File: src/rtl/button_step_conditioner.sv
// rtl/button_step_conditioner.sv - synchronise and debounce the manual-step button into a one-cycle step pulse
module button_step_conditioner #(
  parameter int DEBOUNCE_CYCLES = 1000000,
  parameter int CNT_W           = 20
) (
  input  logic       clk,
  input  logic       reset,
  input  logic       btn_in,
  output logic       step_pulse,
  output logic       btn_level,
  output logic [7:0] press_count
);

  typedef enum logic [1:0] {
    IDLE        = 2'd0,
    PRESS_CHK   = 2'd1,
    HELD        = 2'd2,
    RELEASE_CHK = 2'd3
  } state_t;

  localparam logic [CNT_W-1:0] CNT_LAST = CNT_W'(DEBOUNCE_CYCLES - 1);

  state_t           state_q, state_d;
  logic             s1_q, s2_q;
  logic             btn_sync;
  logic [CNT_W-1:0] cnt_q, cnt_d;
  logic             pulse_q, pulse_d;
  logic             level_q, level_d;
  logic [7:0]       count_q, count_d;

  assign btn_sync = s2_q;

  always_ff @(posedge clk or negedge reset) begin
    if (!reset) begin
      s1_q    <= 1'b0;
      s2_q    <= 1'b0;
      state_q <= IDLE;
      cnt_q   <= '0;
      pulse_q <= 1'b0;
      level_q <= 1'b0;
      count_q <= '0;
    end else begin
      s1_q    <= btn_in;
      s2_q    <= s1_q;
      state_q <= state_d;
      cnt_q   <= cnt_d;
      pulse_q <= pulse_d;
      level_q <= level_d;
      count_q <= count_d;
    end
  end

  // The level and pulse registers change on the same edge as the state that owns them.
  always_comb begin
    state_d = state_q;
    cnt_d   = cnt_q;
    pulse_d = 1'b0;
    level_d = level_q;
    count_d = count_q;
    case (state_q)
      IDLE: begin
        level_d = 1'b0;
        if (btn_sync) begin
          state_d = PRESS_CHK;
          cnt_d   = '0;
        end
      end
      PRESS_CHK: begin
        if (!btn_sync) begin
          state_d = IDLE;
          cnt_d   = '0;
        end else if (cnt_q == CNT_LAST) begin
          state_d = HELD;
          cnt_d   = '0;
          pulse_d = 1'b1;
          level_d = 1'b1;
          count_d = count_q + 8'd1;
        end else begin
          cnt_d = cnt_q + CNT_W'(1);
        end
      end
      HELD: begin
        level_d = 1'b1;
        if (!btn_sync) begin
          state_d = RELEASE_CHK;
          cnt_d   = '0;
        end
      end
      RELEASE_CHK: begin
        if (btn_sync) begin
          state_d = HELD;
          cnt_d   = '0;
        end else if (cnt_q == CNT_LAST) begin
          state_d = IDLE;
          cnt_d   = '0;
          level_d = 1'b0;
        end else begin
          cnt_d = cnt_q + CNT_W'(1);
        end
      end
      default: begin
        state_d = IDLE;
        cnt_d   = '0;
        level_d = 1'b0;
      end
    endcase
  end

  assign step_pulse  = pulse_q;
  assign btn_level   = level_q;
  assign press_count = count_q;

endmodule

File: config.mk
export PLATFORM = ihp-sg13g2
export DESIGN_NAME = button_step_conditioner
export DESIGN_NICKNAME = d
export VERILOG_FILES = /design/src/rtl/button_step_conditioner.sv
export SDC_FILE = /design/constraint.sdc
export NUM_CORES = 1
export LEC_CHECK = 0
export BUFFER_PORTS_ARGS = -buffer_cell sg13g2_buf_2
export CORE_MARGIN = 20
export CORE_UTILIZATION = 50
export CTS_CLUSTER_DIAMETER = 100
export DETAILED_ROUTE_END_ITERATION = 8
export PLACE_DENSITY = 0.67
export REMOVE_ABC_BUFFERS = 1
export SLEW_MARGIN = 20
export SYNTH_ARGS = -nofsm -noshare
export SYNTH_HDL_FRONTEND = slang
export SYNTH_SLANG_ARGS = --single-unit
File: constraint.sdc
create_clock -name clk -period 2.86 [get_ports clk]
set_input_delay 0.143 -clock clk [delete_from_list [all_inputs] [get_ports clk]]
set_output_delay 0.143 -clock clk [all_outputs]
set_load 0.02 [all_outputs]
After elaboration in Yosys (flattened, before gate mapping)
Index checks and enable logic that the tools add are counted.
{"block": "op_classes", "addsub": 2, "n_eq_ne": 12, "n_mux": 21, "n_reduce_logical": 5}
{"cell": "2-to-1 mux 20 bit", "n": 5}
{"cell": "one-hot mux 20 bit (4 select lines)", "n": 1}
{"cell": "adder 20 x 1 -> 20 bit, second input constant", "n": 1}
{"cell": "equality test 20 bit, second input constant", "n": 1}
{"cell": "2-to-1 mux 2 bit", "n": 6}
{"cell": "!= test 2 bit, second input constant", "n": 6}
{"cell": "adder 8 x 1 -> 8 bit, second input constant", "n": 1}
{"cell": "one-hot mux 2 bit (4 select lines)", "n": 1}
{"cell": "AND reduction 4 bit", "n": 2}
{"cell": "2-to-1 mux 1 bit", "n": 7}
{"cell": "!= test 3 bit, second input constant", "n": 2}
{"cell": "equality test 2 bit, second input constant", "n": 2}
{"cell": "one-hot mux 1 bit (4 select lines)", "n": 1}
{"cell": "AND reduction 3 bit", "n": 1}
{"cell": "equality test 2 x 1 -> 1 bit, second input constant", "n": 1}
{"cell": "logical NOT 2 bit", "n": 1}
{"cell": "AND reduction 2 bit", "n": 1}
{"block": "word_totals", "register_bits": 34, "inputBits": 3, "out_inout_bits": 10, "word_cells": 47}

Logic depth before layout (Yosys ltp)
Gate-level depths: netlist of run 1.
{"block": "logic_depth", "depth_word": 4, "mapped_depth": 7}

Least setup slack after synthesis of run 1
OpenSTA, ideal clock, no wires.
{"block": "synth_timing", "path_type": "register to register", "start": "register cnt_q[1]", "end": "register count_q[7], in the netlist press_count[7]", "setup_ns": 0.124, "t_arrival_ns": 1.133, "required_time_ns": 2.736, "slack_ns": 1.603, "path_stages_with_launch": 6, "synth_period_minus_slack_ns": 1.257, "cell_sequence": "dfrbpq_1 -> and4_2 -> nand4_1 -> nor4_2 -> nand4_1 -> xnor2_1"}
{"block": "synth_between", "elab_chain_cells": 2}
{"element": "start, declared", "line_no": "26", "text": "logic [CNT_W-1:0] cnt_q, cnt_d;"}
{"element": "start signal, assigned", "line_no": "46", "text": "cnt_q <= cnt_d;"}
{"element": "equality test 20 bit", "line_no": "72", "text": "end else if (cnt_q == CNT_LAST) begin"}
{"element": "AND reduction 3 bit (no line)"}
{"element": "end signal, assigned", "line_no": "49", "text": "count_q <= count_d;"}
{"element": "end, declared", "line_no": "29", "text": "logic [7:0] count_q, count_d;"}
Every way passes these cells.
A chain may end at the register's enable or synchronous reset.

Final worst setup path of run 1
{"block": "layout_timing", "start": "register cnt_q[1]", "end": "register cnt_q[9]"}
{"block": "layout_between", "elab_chain_cells": 4, "elab_cells_between_ends": 6}
{"element": "adder 20 x 1 -> 20 bit or equality test 20 bit (tied branches)"}
{"element": "2-to-1 mux 20 bit *", "line_no": "72, 93"}
{"element": "2-to-1 mux 20 bit (on tied branches)", "line_no": "90, 69"}
{"element": "one-hot mux 20 bit (4 select lines) *", "line_no": "60", "text": "case (state_q)"}
Mark *: on every way between the ends. The rest lies on a longest branch, timed or not.

==> flow_summary.ini, run 1 <==
[worst_setup_path]
timing.rr.start = cnt_q[1]$_DFFE_PN0P_
cp.arrival_ns = 1.70
cp_max_fo = 8
path_class = flip-flop to flip-flop
cp-start-kind = flip-flop
cp-end-kind = flip-flop
crit_required_ns = 2.97
r2r_cells = 5
r2r_slack_ns = 1.28
timing.rr.end = cnt_q[9]$_DFFE_PN0P_

[synthesis]
synth_area_leaders = dfrbpq_1, o21ai_1, nand2_1
synth.avg_cell_area_um2 = 17.06
ys_warn_count = 1
ys_ff_latch = 34
synth_top_area_cell = dfrbpq_1
synth_common_cells = dfrbpq_1, o21ai_1, nand2_1
dominantRegCellSynth = dfrbpq_1
syn_inst = 189
synth_top_area_share_pct = 51.66
seq_area_frac_synth_pct = 51.66
synth.cell_area_mm2 = 0.003224
synth_cell_types = 26
yosysMostFrequentCell = dfrbpq_1

[floorplanning]
core_area_mm2 = 0.006024
die_area_mm2 = 0.01447
die_h_um = 120.3
die_x_um = 120.3
n_tap_cell = 0
io_pins = 13
initial_core_util_pct = 53.52
fp-row-count = 20

[finish]
drive_gt1_share_pct = 11.06
synthToLayoutAreaGrowth_pct = 8.891
n_antenna_cell = 0
fin_nets = 216

[timing]
min_period_ns = 1.584
hold_violations = 0
finalSetupViolations = 0
slew_headroom_pct = 82.49
slew_violations = 0
tns_ns = 0
tightestPinTransition_ns = 0.4390
hold_ws_ns = 0.1263
drv_fanout = 0
rsz0062_at_grt = false
finalCritPeriodShare_pct = 55.39
max_freq_mhz = 631.2
skew_ns = 0.006952

[placement]
io_buffers = 12
gp_congestion = 0.4715
place_hpwl_um = 4078

[run_status]
run_status = complete, no violations

[cts]
clk_pin_slew_ns = 0.04
cts_tree = done
cts_setup_buffers = 0
clock_latency_ns = 0.23
cts_buffers = 9
cts_max_path_buffers = 2
cts_hold_buf = 1
cts_root_buf = buf_4
htree_levels = 3
clkSinkCount = 34
cts_resized = 0

[grt]
antenna_found_initial = 0
grt_overflow = 0
grt_max_degree = 9
grt_pass1_vias = 1515
grt_pass1_wl_um = 9439
track_usage_pct = 6.006

[routing]
drc = 0
ant_nets = 0
drt_first_pass_iters = 4
wl_per_cell_um = 26.14
vias = 1499
drt-total-wl_um = 5673
drt_first_iter_violations = 133
vias_per_cell = 6.908

[power]
power_density_mw_per_mm2 = 260.5
vdd_drop_max_mv = 1.426
power_leakage_uw = 0.1717

[hold_path]
hp-class = primary input to async pin

[job]
max-cap-violations = 0
flip-flops by register name (all words and copies together) (netlist names):
name         count
step_pulse       1
btn_sync         1
press_count      8
cnt_q           20
btn_level        1
state_q          2
s1_q             1
kinds of logic after synthesis:
kind of cell           after synthesis  share of synthesized area [%]
XOR/XNOR                            11                          4.952
AND/OR/NAND/NOR                     85                          26.11
buffers and inverters               15                          3.095
multiplexers                         3                          1.688
AO/OA/AOI/OAI                       41                          12.49
flip-flops                          34                          51.66
cell type report:
class / instances / area [um2]
fillers: 322 / 2513
flip-flops and latches: 34 / 1666
multi-input cells: 140 / 1459
repair buffers: 22 / 190.5
clock buffers: 9 / 130.6
clock inverters: 6 / 32.66
inverters: 6 / 32.66
report_power, final:
part	internal, uW	switching [uW]	total, uW
clock	121	119	241
sequential	645	3.24	648
combinational	6.85	19.1	26.0
total	773	141	914
critical path, cell delays in order (launching register included):
cell and delay (ns):
dfrbpq_1 0.26, and4_2 0.25, nand4_1 0.23, o21ai_1 0.43, o21ai_1 0.16, a21o_1 0.14
worst max path at each step:
| stage | start | cells after the start | end |
|---|---|---|---|
| global placement | cnt_q[1]$_DFFE_PN0P_ | 5 | cnt_q[9]$_DFFE_PN0P_ |
| finish | cnt_q[1]$_DFFE_PN0P_ | 5 | cnt_q[9]$_DFFE_PN0P_ |
| global route | cnt_q[1]$_DFFE_PN0P_ | 5 | cnt_q[9]$_DFFE_PN0P_ |
| CTS | cnt_q[0]$_DFFE_PN0P_ | 5 | cnt_q[9]$_DFFE_PN0P_ |
| detailed placement | cnt_q[1]$_DFFE_PN0P_ | 5 | cnt_q[9]$_DFFE_PN0P_ |
| floorplan | cnt_q[1]$_DFFE_PN0P_ | 5 | cnt_q[14]$_DFFE_PN0P_ |
per-stage QoR:
stage               total power (uW)  util [%]  instances  area [um2]  worst slack (ns)
floorplan                      666.1         -        180        3157             1.600
global placement               678.7     55.30        201        3331             1.458
detailed placement             680.4     55.30        201        3331             1.316
CTS                            919.6     58.28        217        3511             1.319
global route                   943.4     58.28        217        3511             1.179
finish                         914.4     58.28        217        3511             1.276
layer usage:
metal	share of wire (%)	wire length [um]	GRT usage (%)	vias to the layer above
Metal5	0.11	6	0	-
Metal2	51	2904	15.72	660
Metal1	-	-	-	763
Metal4	7.5	423	0.7360	2
Metal3	41	2340	8.589	74
layout by cell type, fill, tap and decap left out, types with 7 or more instances in the layout:
cell type and n:
and2_1 10, nand2_1 18, nand3_1 10, buf_1 9, o21ai_1 25, inv_1 12
buf_4 9, nand4_1 12, buf_2 12, a21o_1 7, xnor2_1 7, dfrbpq_1 34
nor3_1 7
Power figures use the tool's default switching activity.
==> inputs of run 2 (changes only) <==
==> constraint.sdc (replaced) <==
create_clock -name clk -period 1.6 [get_ports clk]
set_input_delay 0.08 -clock clk [delete_from_list [all_inputs] [get_ports clk]]
set_output_delay 0.08 -clock clk [all_outputs]
set_load 0.02 [all_outputs]
==> flow_summary.ini, run 2 (synthesized netlist as in run 1, its figures left out) <==
[cts]
cts_root_buf = buf_4
clk_pin_slew_ns = 0.04
cts_max_path_buffers = 2
cts_resized = 0
cts_buffers = 9
cts_tree = done
clkSinkCount = 34
htree_levels = 3
clock_latency_ns = 0.22
cts_hold_buf = 1
cts_setup_buffers = 0

[timing]
finalCritPeriodShare_pct = 90.40
rsz0062_at_grt = false
drv_fanout = 0
max_freq_mhz = 691.4
finalSetupViolations = 0
skew_ns = 0.003707
slew_violations = 0
hold_ws_ns = 0.07204
tns_ns = 0
hold_violations = 0
min_period_ns = 1.446
slew_headroom_pct = 86.62
tightestPinTransition_ns = 0.3354

[grt]
grt_max_degree = 9
grt_overflow = 0
grt_pass1_vias = 1444
grt_pass1_wl_um = 8618
track_usage_pct = 5.502
antenna_found_initial = 0

[finish]
drive_gt1_share_pct = 13.12
n_antenna_cell = 0
layout_commonest_cell = dfrbpq_1
synthToLayoutAreaGrowth_pct = 10.07
largest_reg_flops = 20
largest-register = cnt_q
fill_cells = 332
fin_nets = 220
final_cell_mix = dfrbpq_1, o21ai_1, nand2_1
post-route-util_pct = 58.92

[power]
power_density_mw_per_mm2 = 457.5
vdd_drop_max_mv = 2.737
power_leakage_uw = 0.1678
power_uw = 1624

[routing]
drc = 0
ant_nets = 0
vias = 1503
vias_per_cell = 6.801
drt-total-wl_um = 5284
wl_per_cell_um = 23.91
drt_first_pass_iters = 4
drt_first_iter_violations = 142

[worst_setup_path]
cp-end-kind = flip-flop
cpMaxStageDelayCell = o21ai_1
r2r_cells = 6
critPathBufInv = 1
cp-start-kind = flip-flop
crit_path_frequent_cell = o21ai_1
cp.arrival_ns = 1.55
crit_required_ns = 1.71
cp_max_fo = 7
critical_path.top_delay_family = simple AND/OR/NAND/NOR gates
path_class = flip-flop to flip-flop
max_stage_delay_ns = 0.26
worst-path-stages = 6
cp_cell_sequence = and4_2 > nand4_1 > o21ai_1 > buf_2 > o21ai_1 > a21o_1

[placement]
gp_congestion = 0.4626
io_buffers = 12
place_hpwl_um = 3972

[floorplanning]
die_h_um = 120.3
die_x_um = 120.3
core_area_mm2 = 0.006024
io_pins = 13
fp-row-count = 20
initial_core_util_pct = 53.52
n_tap_cell = 0
die_area_mm2 = 0.01447

[run_status]
run_status = complete, no violations

[hold_path]
hp-class = primary input to async pin

[job]
max-cap-violations = 0
## run 2: cell types whose count changed in the layout (fill, tap and decap cells not counted), sizes merged
cell / delta
buf: +4
## run 2: area by class of cell
type                    count  area (um2)  area share (%)
flip-flops and latches     34        1666           46.93
multi-input cells         140        1459           41.10
repair buffers             26       228.6           6.442
clock buffers               9       130.6           3.681
clock inverters             6       32.66          0.9202
inverters                   6       32.66          0.9202
## run 2: stage by stage
step / cells / setup WS, ns / area, um2
global route: 221 / 0.06342 / 3549
detailed placement: 205 / 0.1959 / 3369
global placement: 205 / 0.2604 / 3369
CTS: 221 / 0.1786 / 3549
floorplan: 180 / 0.3401 / 3157
finish: 221 / 0.1536 / 3549
## run 2: path summary, 6_finish.rpt
path                                      start  slack (ns)                    end
setup / recovery           cnt_q[1]$_DFFE_PN0P_        0.15  cnt_q[14]$_DFFE_PN0P_
hold / removal                            reset        0.07     btn_sync$_DFF_PN0_
setup reg to reg           cnt_q[1]$_DFFE_PN0P_        0.15  cnt_q[14]$_DFFE_PN0P_
hold reg to reg                  s1_q$_DFF_PN0_        0.20     btn_sync$_DFF_PN0_
max in group asynchronous                 reset        1.06   cnt_q[4]$_DFFE_PN0P_
min in group clk                 s1_q$_DFF_PN0_        0.20     btn_sync$_DFF_PN0_
## run 2: per-layer routing
layer	vias to the layer above	track usage (%)	routed length, um
Metal5	-	0	0
Metal4	2	0	220
Metal3	49	8.488	2285
Metal2	686	14.25	2777
Metal1	766	-	-
## run 2: power by group
| part | switching [uW] | internal, uW |
|---|---|---|
| logic | 32.6 | 14.9 |
| registers | 5.45 | 1150 |
| clock network | 201 | 217 |
